==> src/rtl/chan_mux_arb_pkg.sv <==
// chan_mux_arb_pkg
//   Shared constants for the channel mux/arbiter slice. This package takes the place of
//   parameters.v for this block and holds the following:
//     DATA_BUS_WIDTH   payload width of the shared data bus
//     CHAN_MUX_NUM_CH  default number of mux channels
//     arb_mode_e       encoding of the arb_mode input (ARB_MODE_SEL=0, ARB_MODE_RR=1)
//   The package has no ports.
package chan_mux_arb_pkg;

  localparam int DATA_BUS_WIDTH  = 16;
  localparam int CHAN_MUX_NUM_CH = 4;

  typedef enum logic {
    ARB_MODE_SEL = 1'b0,
    ARB_MODE_RR  = 1'b1
  } arb_mode_e;

endpackage

==> src/rtl/chan_mux_arb_rr_arbiter.sv <==
// rr_arbiter
//   This is a combinational round-robin arbiter. The pointer register is owned by the parent.
//   The arbiter scans req starting at ptr+1 and wraps from NUM_CH-1 back to 0.
//   Ports:
//     req        in   NUM_CH  request vector
//     advance    in   1       the parent accepted the granted request this cycle
//     ptr        in   SEL_W   index of the last round-robin winner
//     grant      out  NUM_CH  one-hot grant (all zero when there is no request)
//     grant_idx  out  SEL_W   index of the granted channel
//     grant_any  out  1       a request was found
//     next_ptr   out  SEL_W   pointer value for the parent to register
import chan_mux_arb_pkg::*;

module rr_arbiter #(
  parameter int NUM_CH = CHAN_MUX_NUM_CH,
  parameter int SEL_W  = $clog2(NUM_CH)
) (
  input  logic [NUM_CH-1:0] req,
  input  logic              advance,
  input  logic [SEL_W-1:0]  ptr,
  output logic [NUM_CH-1:0] grant,
  output logic [SEL_W-1:0]  grant_idx,
  output logic              grant_any,
  output logic [SEL_W-1:0]  next_ptr
);

  logic [SEL_W:0] cand;

  // The first request after ptr wins. The sum is one bit wider so that ptr+off can wrap
  // with a single conditional subtract.
  always_comb begin
    grant     = '0;
    grant_idx = '0;
    grant_any = 1'b0;
    cand      = '0;
    for (int off = 1; off <= NUM_CH; off++) begin
      cand = {1'b0, ptr} + (SEL_W+1)'(off);
      if (cand >= (SEL_W+1)'(NUM_CH)) begin
        cand = cand - (SEL_W+1)'(NUM_CH);
      end
      if (!grant_any && req[cand[SEL_W-1:0]]) begin
        grant_any                = 1'b1;
        grant_idx                = cand[SEL_W-1:0];
        grant[cand[SEL_W-1:0]]   = 1'b1;
      end
    end
  end

  // This is kept outside the scan block. Advance depends on the grant through the parent's
  // transfer logic, so computing it here avoids a combinational loop.
  assign next_ptr = advance ? grant_idx : ptr;

endmodule

==> src/rtl/chan_mux_arb.sv <==
// chan_mux_arb
//   This is an N-channel valid/ready data-path mux with one registered output stage.
//   arb_mode selects the arbitration: 0 uses forced select (sel), 1 uses round-robin.
//   Optional feature macro: CHAN_MUX_LOCK_EN. It adds in_last/out_last and makes a
//   round-robin grant stay locked to its channel until the last beat of a burst.
//   Ports:
//     clk, rst_n            clock (rising edge) and asynchronous active-low reset
//     in_data   in   NUM_CH*DATA_W  channel i payload at [i*DATA_W +: DATA_W]
//     in_valid  in   NUM_CH         per-channel valid
//     in_ready  out  NUM_CH         per-channel ready, at most one bit high
//     arb_mode  in   1              0 forced select, 1 round-robin
//     sel       in   SEL_W          channel used in forced-select mode
//     out_data  out  DATA_W         registered payload
//     out_chan  out  SEL_W          source channel of out_data
//     out_valid out  1              output beat held
//     out_ready in   1              consumer accepts the beat
//     in_last   in   NUM_CH         (CHAN_MUX_LOCK_EN) end of burst per channel
//     out_last  out  1              (CHAN_MUX_LOCK_EN) registered in_last of the held beat
import chan_mux_arb_pkg::*;

module chan_mux_arb #(
  parameter int DATA_W = DATA_BUS_WIDTH,
  parameter int NUM_CH = CHAN_MUX_NUM_CH,
  parameter int SEL_W  = $clog2(NUM_CH)
) (
  input  logic                     clk,
  input  logic                     rst_n,
  input  logic [NUM_CH*DATA_W-1:0] in_data,
  input  logic [NUM_CH-1:0]        in_valid,
  output logic [NUM_CH-1:0]        in_ready,
  input  logic                     arb_mode,
  input  logic [SEL_W-1:0]         sel,
  output logic [DATA_W-1:0]        out_data,
  output logic [SEL_W-1:0]         out_chan,
  output logic                     out_valid,
  input  logic                     out_ready
`ifdef CHAN_MUX_LOCK_EN
  ,
  input  logic [NUM_CH-1:0]        in_last,
  output logic                     out_last
`endif
);

  logic              rr_mode;
  logic              load;
  logic              xfer;
  logic              sel_ok;
  logic [NUM_CH-1:0] sel_oh;
  logic              grant_any;
  logic [SEL_W-1:0]  grant_idx;
  logic [NUM_CH-1:0] grant_oh;
  logic [SEL_W-1:0]  rr_ptr;
  logic [SEL_W-1:0]  rr_next;
  logic [SEL_W-1:0]  rr_idx;
  logic [NUM_CH-1:0] rr_grant;
  logic              rr_any;
  logic              rr_advance;
  logic              lock_hold;

  assign rr_mode = (arb_mode == ARB_MODE_RR);

  // Decode sel against the real channel count. An out-of-range sel grants nothing.
  always_comb begin
    sel_ok = 1'b0;
    sel_oh = '0;
    for (int i = 0; i < NUM_CH; i++) begin
      if (sel == SEL_W'(i)) begin
        sel_ok    = 1'b1;
        sel_oh[i] = 1'b1;
      end
    end
  end

`ifdef CHAN_MUX_LOCK_EN
  logic             locked;
  logic [SEL_W-1:0] lock_ch;

  assign lock_hold = rr_mode && locked;

  // A round-robin transfer with in_last=0 opens a burst. The burst holds the grant on its
  // channel until that channel's last beat goes through. Forced-select transfers leave the
  // lock alone.
  always_ff @(posedge clk or negedge rst_n) begin
    if (!rst_n) begin
      locked  <= 1'b0;
      lock_ch <= '0;
    end else if (xfer && rr_mode) begin
      locked  <= !in_last[grant_idx];
      lock_ch <= grant_idx;
    end
  end
`else
  assign lock_hold = 1'b0;
`endif

  rr_arbiter #(
    .NUM_CH (NUM_CH),
    .SEL_W  (SEL_W)
  ) u_rr (
    .req       (in_valid),
    .advance   (rr_advance),
    .ptr       (rr_ptr),
    .grant     (rr_grant),
    .grant_idx (rr_idx),
    .grant_any (rr_any),
    .next_ptr  (rr_next)
  );

  // Choose the grant source for this cycle. A locked burst is granted even while its
  // channel's valid is low.
  always_comb begin
    grant_any = 1'b0;
    grant_idx = '0;
    grant_oh  = '0;
    if (!rr_mode) begin
      grant_any = sel_ok;
      grant_idx = sel;
      grant_oh  = sel_oh;
    end
`ifdef CHAN_MUX_LOCK_EN
    else if (lock_hold) begin
      grant_any = 1'b1;
      grant_idx = lock_ch;
      grant_oh  = NUM_CH'(1) << lock_ch;
    end
`endif
    else begin
      grant_any = rr_any;
      grant_idx = rr_idx;
      grant_oh  = rr_grant;
    end
  end

  assign load     = !out_valid || out_ready;
  assign in_ready = (rst_n && load && grant_any) ? grant_oh : '0;
  assign xfer     = rst_n && load && grant_any && in_valid[grant_idx];

  // While a burst is locked, the pointer already sits on the locked channel.
  // Advancing is skipped because the arbiter's own pick may name a different channel.
  assign rr_advance = xfer && rr_mode && !lock_hold;

  // Output register: a transfer loads a new beat, and a consume with no transfer drains
  // the register. In every other case the held beat is frozen.
  always_ff @(posedge clk or negedge rst_n) begin
    if (!rst_n) begin
      out_valid <= 1'b0;
      out_data  <= '0;
      out_chan  <= '0;
      rr_ptr    <= SEL_W'(NUM_CH-1);
`ifdef CHAN_MUX_LOCK_EN
      out_last  <= 1'b0;
`endif
    end else begin
      if (xfer) begin
        out_valid <= 1'b1;
        out_data  <= in_data[int'(grant_idx)*DATA_W +: DATA_W];
        out_chan  <= grant_idx;
`ifdef CHAN_MUX_LOCK_EN
        out_last  <= in_last[grant_idx];
`endif
      end else if (out_ready) begin
        out_valid <= 1'b0;
      end
      rr_ptr <= rr_next;
    end
  end

endmodule

==> config.mk <==
export PLATFORM = ihp-sg13g2
export DESIGN_NAME = chan_mux_arb
export DESIGN_NICKNAME = d
export VERILOG_FILES = /design/src/rtl/chan_mux_arb_pkg.sv /design/src/rtl/chan_mux_arb_rr_arbiter.sv /design/src/rtl/chan_mux_arb.sv
export SDC_FILE = /design/constraint.sdc
export NUM_CORES = 1
export LEC_CHECK = 0
export ABC_AREA = 1
export BUFFER_PORTS_ARGS = -buffer_cell sg13g2_buf_4
export CAP_MARGIN = 20
export CORE_ASPECT_RATIO = 1.5
export CORE_UTILIZATION = 33
export DETAILED_ROUTE_END_ITERATION = 6
export HOLD_SLACK_MARGIN = 0.15
export PLACE_DENSITY = 0.7
export SLEW_MARGIN = 10
export SYNTH_ARGS = -nofsm -noshare
export SYNTH_HDL_FRONTEND = slang
export SYNTH_SLANG_ARGS = --single-unit
==> constraint.sdc <==
create_clock -name clk -period 2.8 [get_ports clk]
set_input_delay 0.7 -clock clk [delete_from_list [all_inputs] [get_ports clk]]
set_output_delay 0.7 -clock clk [all_outputs]
set_load 0.005 [all_outputs]
Yosys cells after proc, flatten, opt, wreduce, memory -nomap -nowiden
Cells that the tools add are included.
Widths: inputs -> output; s select.
{ "totals": {"ff_bits": 21, "latch_bits": 0, "mem_bits_rw": 0, "mem_bits_ro": 0, "word_cells": 97, "n_memories": 0} }
{ "op_classes": {"add_sub_neg": 8, "mul": 0, "div_mod_pow": 0, "magnitude_cmp": 13, "eq_ne": 3, "shifts": 1, "muxes": 47, "bitwise_logic": 3, "n_reduce_logical": 18} }
{ "op_table": {"columns": ["cell", "count"], "rows": [
  ["$shiftx 64x7->16", 1],
  ["$mux 4", 6],
  ["$mux 1", 23],
  ["$mux 2", 9],
  ["$lt 2x3->1 const B", 5],
  ["$ge 3x3->1 const B", 4],
  ["$or 4x4->4", 3],
  ["$logic_and 1x1->1", 11],
  ["$bmux 1 s2", 5],
  ["$demux 1 s2", 4],
  ["$ge 2x1->1 const B", 4],
  ["$sub 2x1->2 const B", 4],
  ["$add 2x2->3 const B", 2],
  ["$eq 2x2->1 const B", 2],
  ["$logic_not 1->1", 4],
  ["$add 2x1->3 const B", 1],
  ["$add 2x3->3 const B", 1],
  ["$eq 2x1->1 const B", 1],
  ["$logic_not 2->1", 1],
  ["$reduce_bool 2->1", 1],
  ["$logic_or 1x1->1", 1]
]} }

Longest topological paths before layout
Gate-level depths: netlist of the first run.
{ "logic_depth": {"word_depth": 20, "ltp_mapped": 18, "ltp_nobuf": 17} }

Hierarchy
From an unflattened synthesis of the first run, not the netlist that was laid out.
{ "unflattened": {"hier_cells": 336, "area_unflattened_um2": 3888.1} }
{ "by_module_without_submodules": {"columns": ["mod", "instances", "cells_per_inst", "area_per_inst_um2"], "rows": [
  ["chan_mux_arb", 1, 248, 3060.8],
  ["rr_arbiter", 1, 88, 827.4]
]} }

Least setup slack after synthesis of the first run
Ideal clock, no wire load.
{ "synth_path": {"kind": "input to output", "start": "in in_valid[1]", "end": "out in_ready[3]", "t_arrival_ns": 1.453, "required_ns": 2.100, "slack_ns": 0.647, "stages": 10, "n_path_buf": 0, "path_cell_list": "nand2_1 nor2b_2 inv_1 nor2_1 nand3_1 nor2_2 a21oi_1 nor2_1 o21ai_1 a21oi_1"} }
{ "synth_via": {"elab_chain_len": 15} }
{ "synth_lines": {"columns": ["element", "line_no", "source"], "rows": [
  ["start: declaration", "chan_mux_arb.sv:29", "input logic [NUM_CH-1:0] in_valid,"],
  ["$bmux 1 s2", "chan_mux_arb_rr_arbiter.sv:41", "if (!grant_any && req[cand[SEL_W-1:0]]) begin"],
  ["$mux 1 (not written as such)", "chan_mux_arb_rr_arbiter.sv:41", null],
  ["$mux 1", "chan_mux_arb_rr_arbiter.sv:41", null],
  ["$logic_not 1->1", "chan_mux_arb_rr_arbiter.sv:41", null],
  ["$logic_and 1x1->1", "chan_mux_arb_rr_arbiter.sv:41", null],
  ["$mux 1", "chan_mux_arb_rr_arbiter.sv:41", null],
  ["$logic_not 1->1", "chan_mux_arb_rr_arbiter.sv:41", null],
  ["$logic_and 1x1->1", "chan_mux_arb_rr_arbiter.sv:41", null],
  ["$mux 1", "chan_mux_arb_rr_arbiter.sv:41", null],
  ["$logic_not 1->1", "chan_mux_arb_rr_arbiter.sv:41", null],
  ["$logic_and 1x1->1", "chan_mux_arb_rr_arbiter.sv:41", null],
  ["$mux 1", "chan_mux_arb_rr_arbiter.sv:41", null],
  ["$mux 1", "chan_mux_arb.sv:115", "if (!rr_mode) begin"],
  ["$logic_and 1x1->1", "chan_mux_arb.sv:135", "assign in_ready = (rst_n && load && grant_any) ? grant_oh : '0;"],
  ["$mux 4 *", "chan_mux_arb.sv:135", null],
  ["end: declaration", "chan_mux_arb.sv:30", "output logic [NUM_CH-1:0] in_ready,"]
]} }
Mark *: on every way between the ends. The rest lies on a longest branch, timed or not. The select of a mux whose other input is x is not followed.

Worst setup path in the final report of the first run
{ "layout_path": {"start": "in in_valid[0]", "end": "out in_ready[3]"} }
Same word-level chain as after synthesis.

==> results of run 1 <==
## synthesized netlist by cell type, drive strengths merged
master and number:
nand2 87, o21ai 56, inv 39, nor2 31, a21oi 26, dfrbpq 21, buf 15, nand3 13
a21o 2, a221oi 2, nand4 2, nor3 2, a22oi 1, nand2b 1, nor2b 1
## cells by family (layout without fill, tap and decap cells)
| family | after synthesis | in the layout | share of synthesized area |
|---|---|---|---|
| compound gates | 87 | 87 | 0.249 |
| buf+inv | 54 | 169 | 0.121 |
| flops | 21 | 21 | 0.308 |
| simple gates | 137 | 137 | 0.323 |
## worst paths after layout
check	from	endpoint	slack [ns]	cells past startpoint
setup reg to reg	rr_ptr[0]	out_chan[1]	0.69	16
hold reg to reg	out_chan[0]	out_chan[0]	0.30	2
max in group asynchronous	rst_n	out_data[13]	1.36	4
setup / recovery	in_valid[0]	in_ready[3]	0.36	13
hold / removal	out_chan[0]	out_chan[0]	0.30	2
min in group asynchronous	rst_n	out_data[6]	0.93	2
## cell type report
class,instances,share of cell area
multi-input combinational,224,0.395
timing repair buffer,122,0.328
sequential,21,0.213
inverter,39,0.0454
clock buffer,5,0.0150
clock inverter,3,0.00338
## worst register-to-register path: stages (launching register included)
cell and delay, ns:
dfrbpq_1 0.25, buf_1 0.20, nor2_2 0.10, nor2_1 0.15
nor2_2 0.08, nor2_2 0.08, nand3_1 0.12, inv_2 0.07
nand2b_1 0.06, nand2_1 0.08, nand2_1 0.06, nand2_1 0.05
nand3_1 0.15, nand2_2 0.09, nand2_1 0.18, buf_2 0.17
o21ai_1 0.09
## through the flow
| stage | power, uW | utilization | setup slack, ns |
|---|---|---|---|
| finish | 1740 | 0.490 | 0.365 |
| global route | 1890 | 0.490 | 0.166 |
| CTS | 1750 | 0.490 | 0.364 |
| detailed placement | 1610 | 0.481 | 0.351 |
| global placement | 1600 | 0.481 | 0.353 |
| floorplan | 1250 | - | 0.647 |
## sequential cells by signal (all words and copies together) (netlist names)
name / count
out_chan: 2
out_valid: 1
rr_ptr: 2
out_data: 16
## power by group through the flow
stage / Clock (uW) / Sequential [uW] / Combinational [uW]
2_1_floorplan: 0 / 652 / 595
6_report: 133 / 665 / 938
5_1_grt: 149 / 677 / 1060
3_3_place_gp: 0 / 672 / 924
4_1_cts: 136 / 666 / 946
3_5_place_dp: 0 / 670 / 941
## layout by cell type (no fill, tap or decap), drive strengths merged
cell / count
buf: 127
nand2: 87
o21ai: 56
inv: 42
nor2: 31
a21oi: 26
dfrbpq: 21
nand3: 13
a221oi: 2
nor3: 2
a21o: 2
nand4: 2
nor2b: 1
a22oi: 1
nand2b: 1
## routing by layer
| metal | vias up | track usage | share of wire |
|---|---|---|---|
| Metal5 | - | 0 | 0 |
| Metal4 | 0 | 0 | 0.042 |
| Metal3 | 53 | 0.0899 | 0.37 |
| Metal2 | 1001 | 0.209 | 0.59 |
| Metal1 | 1210 | - | - |
==> results.sh, run 1 <==
export IMPL_yosysUniqueCellTypes=22
export IMPL_dr_first_iter_drc_count=164
export IMPL_taps=0
export IMPL_hpwl_mm=7.99
export IMPL_crit_top_cell="nor2_1"
export IMPL_grt_overflow=0
export IMPL_die_x_um=117
export IMPL_ys_warn_count=1
export IMPL_ant_nets=0
export IMPL_wl_metal3_mm=3.41
export IMPL_holdWs_ns=0.302
export IMPL_hold_buffers=0
export IMPL_initial_core_util=0.339
export IMPL_cp_max_fo=4
export IMPL_cts_sinks=21
export IMPL_track_usage=0.0701
export IMPL_postCtsSetupBuffers=0
export IMPL_synth_top_area_frac=0.308
export IMPL_synth_area_top_cells="dfrbpq_1 31%, nand2_1 18%, o21ai_1 15%, a21oi_1 6.0%, inv_1 5.7%"
export IMPL_layout_area_overhead_vs_synth_pct=44.6
export IMPL_powerDensity_mw_per_mm2=359
export IMPL_syn_area_per_cell_sq_um=11.2
export IMPL_post_drt_wl_per_cell_um=22.1
export IMPL_p_comb_frac=0.541
export IMPL_grt_first_pass_wirelength_mm=14.4
export IMPL_final_area_sq_mm=0.00483
export IMPL_timing_slew_headroom=0.916
export IMPL_insertion_delay_ns=0.18
export IMPL_layout_nets=487
export IMPL_multi_input_area_sq_mm=0.00191
export IMPL_endpoint_kind="output pin"
export IMPL_regArea_sq_mm=0.00103
export IMPL_ir_worst_vdd_mv=2.81
export IMPL_path_class="in -> out"
export IMPL_grt_pass1_vias=2319
export IMPL_syn_nets=373
export IMPL_drive_gt1_frac=0.297
export IMPL_internal_power_uw=1080
export IMPL_clk_pin_slew_worst_paths_ns=0.04
export IMPL_synth_area_leader_cell="dfrbpq_1"
export IMPL_cts_buffer_depth=2
export IMPL_vias_per_cell=5.47
export IMPL_finalHoldViolCount=0
export IMPL_rsz0062_at_grt="no"
export IMPL_ys_seq_area_frac=0.308
export IMPL_slew_violations=0
export IMPL_diodes=0
export IMPL_drc=0
export IMPL_critPathBufInv=4
export IMPL_io_buffers=96
export IMPL_antenna_found_initial=0
export IMPL_fp_dieH_um=158
export IMPL_vias=2264
export IMPL_drv_cap=0
export IMPL_drv_fanout=0
export IMPL_wirelength_mm=9.17
export IMPL_hold_path_class="reg -> reg"
export IMPL_cts_made_buffers=5
export IMPL_slowest_stage="nand3_1"
export IMPL_timing_setup_tns_ns=0
export IMPL_cts_tree="built"
export IMPL_fin_cells=414
export IMPL_fin_skew_ns=0.00325
export IMPL_status="finished clean"
export IMPL_swShare=0.380
export IMPL_core_sq_mm=0.00987
export IMPL_min_period_over_period=0.870
export IMPL_syn_area_sq_mm=0.00334
export IMPL_fin_crit_ns=2.44
export IMPL_placed_area_sq_mm=0.00474
export IMPL_n_fill_cell=648
export IMPL_required_ns=2.10
export IMPL_switchingPower_uw=660
export IMPL_critical_path_top_delay_family="simple AND/OR/NAND/NOR gates"
export IMPL_rows=32
export IMPL_ctsRootBufferMaster="buf_4"
export IMPL_ios=97
export IMPL_leakage_uw=0.341
export IMPL_synth_cells=299
export IMPL_ys_seq_elements=21
export IMPL_htreeDepth=2
export IMPL_p_seq_frac=0.383
export IMPL_critPathArrivalTime_ns=1.74
export IMPL_worstMarginPinSlew_ns=0.210
export IMPL_die_area_sq_mm=0.0185
export IMPL_dr_pass1_iters=4
export IMPL_max_freq_ghz=0.411
export IMPL_worstPathCellList="buf_4 > inv_1 > nor2_1 > nor2b_2 > inv_1 > nor2_1 > nand3_1 > nor2_2 > a21oi_1 > nor2_1 > o21ai_1 > a21oi_1 > buf_4"
export IMPL_place_inst=406
export IMPL_drt_metal2_wl_mm=5.37
export IMPL_cp_slowest_stage_delay_ns=0.20
export IMPL_grt_max_degree=9
export IMPL_cp_start_kind="primary input"
export IMPL_cts_resized=0
export IMPL_dr_wl_metal4_um=386
export IMPL_clkPwrFrac=0.076
export IMPL_setup_viol_count_final=0
export IMPL_gp_congestion=0.534
No activity file was read; power rests on OpenSTA's default activity.
==> run 2: changes to the inputs <==
CORE_UTILIZATION = 45   (was 33)
PLACE_DENSITY = 0.91   (was 0.7)
clock period = 2.05 ns   (was 2.8 ns; I/O delays follow)
==> results.sh, run 2 (synthesis gave the netlist of run 1 again) <==
export IMPL_wl_metal3_mm=3.59
export IMPL_htreeDepth=2
export IMPL_vias=2470
export IMPL_initial_core_util=0.467
export IMPL_drv_fanout=0
export IMPL_finalHoldViolCount=0
export IMPL_p_seq_frac=0.352
export IMPL_setup_viol_count_final=0
export IMPL_drc=0
export IMPL_diodes=0
export IMPL_hold_buffers=0
export IMPL_cp_start_kind="primary input"
export IMPL_rsz0062_at_grt="yes"
export IMPL_critical_path_top_delay_family="simple AND/OR/NAND/NOR gates"
export IMPL_required_ns=1.54
export IMPL_clk_pin_slew_worst_paths_ns=0.04
export IMPL_regArea_sq_mm=0.00103
export IMPL_wirelength_mm=9.49
export IMPL_endpoint_kind="output pin"
export IMPL_final_common_cell="buf_4"
export IMPL_multi_input_area_sq_mm=0.00195
export IMPL_slew_violations=0
export IMPL_crit_top_cell="nor2_2"
export IMPL_vias_per_cell=5.74
export IMPL_status="finished clean"
export IMPL_n_fill_cell=359
export IMPL_place_inst=414
export IMPL_leakage_uw=0.166
export IMPL_ctsRootBufferMaster="buf_4"
export IMPL_largestRegisters="out_data: 16 flops, out_chan: 2 flops, rr_ptr: 2 flops"
export IMPL_regMostFlops="out_data"
export IMPL_max_freq_ghz=0.490
export IMPL_worstMarginPinSlew_ns=0.221
export IMPL_grt_first_pass_wirelength_mm=14.4
export IMPL_ir_worst_vdd_mv=6.10
export IMPL_hold_path_class="reg -> reg"
export IMPL_powerDensity_mw_per_mm2=503
export IMPL_fin_crit_ns=2.04
export IMPL_critPathArrivalTime_ns=1.53
export IMPL_worstPathCellList="buf_16 > nand2_2 > nor2b_2 > inv_2 > nor2_2 > nand3_1 > nor2_2 > a21oi_2 > nor2_2 > o21ai_1 > a21oi_1 > buf_4"
export IMPL_min_period_over_period=0.996
export IMPL_rows=27
export IMPL_clkPwrFrac=0.071
export IMPL_cts_buffer_depth=2
export IMPL_swShare=0.372
export IMPL_cp_max_fo=3
export IMPL_ant_nets=0
export IMPL_antenna_found_initial=0
export IMPL_cp_slowest_stage_delay_ns=0.16
export IMPL_internal_power_uw=1640
export IMPL_taps=0
export IMPL_grt_pass1_vias=2305
export IMPL_grt_overflow=0
export IMPL_layout_nets=503
export IMPL_drv_cap=0
export IMPL_core_sq_mm=0.00715
export IMPL_final_cell_mix="106 x buf_4, 80 x nand2_1, 56 x o21ai_1, 34 x inv_1"
export IMPL_fin_cells=430
export IMPL_cts_made_buffers=5
export IMPL_critPathBufInv=3
export IMPL_hpwl_mm=7.84
export IMPL_die_area_sq_mm=0.0148
export IMPL_p_comb_frac=0.577
export IMPL_post_drt_wl_per_cell_um=22.1
export IMPL_drt_metal2_wl_mm=5.24
export IMPL_r2r_slack_ns=0.14
export IMPL_io_buffers=96
export IMPL_largest_register_ffs=16
export IMPL_dr_first_iter_drc_count=197
export IMPL_insertion_delay_ns=0.19
export IMPL_cts_sinks=21
export IMPL_placed_area_sq_mm=0.00488
export IMPL_dr_wl_metal4_um=639
export IMPL_fp_dieH_um=141
export IMPL_final_area_sq_mm=0.00519
export IMPL_gp_congestion=0.594
export IMPL_layout_area_overhead_vs_synth_pct=55.3
export IMPL_slowest_stage="nand3_1"
export IMPL_cts_tree="built"
export IMPL_dr_pass1_iters=4
export IMPL_track_usage=0.0877
export IMPL_grt_max_degree=9
export IMPL_ios=97
export IMPL_timing_slew_headroom=0.912
export IMPL_fin_skew_ns=0.00270
export IMPL_die_x_um=105
export IMPL_timing_setup_tns_ns=0
export IMPL_switchingPower_uw=972
export IMPL_path_class="in -> out"
export IMPL_drive_gt1_frac=0.367
-- run 2: changes by cell type in the layout (fill, tap and decap cells not counted), sizes merged --
cell,delta
buf,+16
-- run 2: area by class of cell --
cell class / count / area share
Multi-Input combinational cell: 224 / 0.375
Timing Repair Buffer: 138 / 0.364
Sequential cell: 21 / 0.199
Inverter: 39 / 0.0451
Clock buffer: 5 / 0.0140
Clock inverter: 3 / 0.00315
-- run 2: power by group through the flow --
stage,clock [uW],sequential [uW],combinational (uW)
2_1_floorplan,0,890,813
3_3_place_gp,0,916,1320
3_5_place_dp,0,921,1370
4_1_cts,188,918,1380
5_1_grt,207,934,1670
6_report,186,919,1500
-- run 2: tightest hold or removal path: stages (launching register included) --
cell and delay, ns:
dfrbpq_1 0.18, nand2_1 0.04, nand2_1 0.04
-- run 2: per-layer routing --
layer / track usage / vias up / part of all wire
Metal5: 0 / - / 0.0015
Metal4: 0.00613 / 2 / 0.067
Metal3: 0.112 / 118 / 0.38
Metal2: 0.250 / 1101 / 0.55
Metal1: - / 1249 / -
-- run 2: worst paths after layout --
check | start | endpoint | cells after the start
max | in_valid[1] | in_ready[3] | 12
min | out_data[13] | out_data[13] | 2
max reg2reg | rr_ptr[0] | out_data[2] | 18
min reg2reg | out_data[13] | out_data[13] | 2
max in group asynchronous | rst_n | out_data[11] | 4
min in group asynchronous | rst_n | out_data[3] | 1
-- run 2: repair_timing --
item	CTS	global route
pin swaps	1	11
setup buffers	1	7
endpoints found under the setup margin	4	24
gates resized for setup	3	28
-- run 2: stage by stage --
stage	utilization	setup WS, ns	power, uW	hold WS [ns]
after floorplan	-	0.220	1700	0.275
after global placement	0.683	0.0393	2240	0.282
after detailed placement	0.683	-0.0209	2290	0.288
after CTS	0.698	0.0238	2490	0.302
after global routing	0.726	-0.0749	2810	0.314
final	0.726	0.00755	2610	0.298
==> run 3: changes to the inputs <==
CORE_ASPECT_RATIO = 1.75   (was 1.5)
CTS_BUF_LIST = sg13g2_buf_2   (was not set)
MAX_ROUTING_LAYER = Metal4   (was not set)
==> results.sh, run 3 (synthesis gave the netlist of run 1 again) <==
export IMPL_status="finished clean"
export IMPL_powerDensity_mw_per_mm2=490
export IMPL_slew_violations=0
export IMPL_cp_max_fo=4
export IMPL_timing_slew_headroom=0.922
export IMPL_dr_wl_metal4_um=741
export IMPL_regMostFlops="out_data"
export IMPL_core_sq_mm=0.00710
export IMPL_ant_nets=0
export IMPL_r2r_slack_ns=0.16
export IMPL_vias=2423
export IMPL_largestRegisters="out_data: 16 flops, out_chan: 2 flops, rr_ptr: 2 flops"
export IMPL_fin_ws_ns=0.00891
export IMPL_cts_made_buffers=5
export IMPL_track_usage=0.118
export IMPL_drt_metal2_wl_mm=5.27
export IMPL_final_common_cell="buf_4"
export IMPL_cts_sinks=21
export IMPL_largest_register_ffs=16
export IMPL_path_class="in -> out"
export IMPL_grt_max_degree=9
export IMPL_insertion_delay_ns=0.19
export IMPL_max_freq_ghz=0.490
export IMPL_taps=0
export IMPL_cts_tree="built"
export IMPL_endpoint_kind="output pin"
export IMPL_hold_start="out_chan[0]"
export IMPL_required_ns=1.54
export IMPL_layout_area_overhead_vs_synth_pct=54.9
export IMPL_initial_core_util=0.470
export IMPL_die_area_sq_mm=0.0149
export IMPL_post_drt_wl_per_cell_um=21.9
export IMPL_critPathArrivalTime_ns=1.53
export IMPL_rr_startpoint="rr_ptr[0]"
export IMPL_wirelength_mm=9.56
export IMPL_clk_pin_slew_worst_paths_ns=0.06
export IMPL_dr_max_layer_used="Metal4"
export IMPL_leakage_uw=0.170
export IMPL_drive_gt1_frac=0.369
export IMPL_wl_metal3_mm=3.55
export IMPL_drv_cap=0
export IMPL_r2r_cells=18
export IMPL_grt_overflow=0
export IMPL_dr_first_iter_drc_count=202
export IMPL_drc=0
export IMPL_fin_crit_ns=2.04
export IMPL_antenna_found_initial=0
export IMPL_fp_dieH_um=149
export IMPL_setup_viol_count_final=0
export IMPL_hold_path_class="reg -> reg"
export IMPL_gp_congestion=0.689
export IMPL_io_buffers=96
export IMPL_cp_start_kind="primary input"
export IMPL_whs_endpoint="out_chan[0]"
export IMPL_final_cell_mix="98 x buf_4, 73 x nand2_1, 56 x o21ai_1, 33 x buf_1, 31 x inv_1"
export IMPL_vias_per_cell=5.56
export IMPL_cts_buffer_depth=2
export IMPL_placed_area_sq_mm=0.00486
export IMPL_dr_pass1_iters=5
export IMPL_n_fill_cell=324
export IMPL_grt_first_pass_wirelength_mm=14.0
export IMPL_ir_worst_vdd_mv=4.82
export IMPL_diodes=0
export IMPL_rows=29
export IMPL_reg2reg_to="out_data[0]"
export IMPL_place_ws_ns=-0.0704
export IMPL_rsz0062_at_grt="yes"
export IMPL_layout_nets=509
export IMPL_die_x_um=100
export IMPL_holdPathStages=2
export IMPL_ios=97
export IMPL_ctsRootBufferMaster="buf_2"
export IMPL_htreeDepth=2
export IMPL_worstMarginPinSlew_ns=0.195
export IMPL_finalHoldViolCount=0
export IMPL_fin_skew_ns=0.00342
export IMPL_final_area_sq_mm=0.00518
export IMPL_drv_fanout=0
export IMPL_hpwl_mm=7.99
export IMPL_grt_pass1_vias=2300
export IMPL_hold_buffers=0
export IMPL_min_period_over_period=0.996
[run 3: changes by cell type in the layout (fill, tap and decap cells not counted), moves of 2 or more]
| cell | change |
|---|---|
| buf_8 | -2 |
| buf_1 | +12 |
| buf_4 | -8 |
| inv_2 | +3 |
| buf_2 | +4 |
| nand2_1 | -7 |
| inv_1 | -3 |
| nand2_2 | +7 |
[run 3: worst max-delay path by stage]
stage | end | startpoint | cells past startpoint
floorplan | out_data[15] | in_valid[1] | 15
global placement | out_data[1] | in_valid[1] | 17
detailed placement | out_data[5] | in_valid[0] | 18
CTS | in_ready[1] | rr_ptr[0] | 12
global route | in_ready[3] | rr_ptr[0] | 12
finish | in_ready[2] | in_valid[2] | 12
[run 3: layout make-up]
| cell class | instances | area [sq um] | area share |
|---|---|---|---|
| repair buffers | 144 | 1870 | 0.362 |
| multi-input cells | 224 | 1970 | 0.381 |
| inverters | 39 | 240 | 0.0463 |
| clock buffers | 5 | 45.4 | 0.00876 |
| clock inverters | 3 | 16.3 | 0.00315 |
| flip-flops and latches | 21 | 1030 | 0.199 |
[run 3: critical path, cell delays in order]
cell      delay, ns
buf_8          0.06
inv_4          0.02
o21ai_1        0.15
nor2_2         0.07
buf_2          0.09
inv_2          0.04
nand3_1        0.12
inv_2          0.08
buf_1          0.08
a221oi_1       0.07
nor3_1         0.11
buf_4          0.12
[run 3: power breakdown]
part           switching [uW]  internal, uW
Combinational             799           694
Sequential               84.7           822
Clock                    85.6          53.1
Total                     969          1570
[run 3: routing by layer]
layer   GRT usage  vias to the layer above
Metal2      0.231                     1036
Metal4    0.00671                        0
Metal1          -                     1261
Metal3      0.116                      126
Metal5          -                        -
[run 3: through the flow]
step	TNS (ns)	utilization	hold slack [ns]	cells	total power, uW
finish	0	0.729	0.303	436	2540
global route	-1.16	0.729	0.325	436	2740
floorplan	0	-	0.275	299	1700
CTS	0	0.696	0.305	426	2400
detailed placement	-0.940	0.684	0.287	417	2250
global placement	0	0.684	0.282	417	2210
[run 3: what timing repair did]
action                                  in CTS  in global routing
gates resized for setup                      3                 35
pin swaps                                    1                 15
setup buffers                                1                 10
endpoints found under the setup margin       4                 17
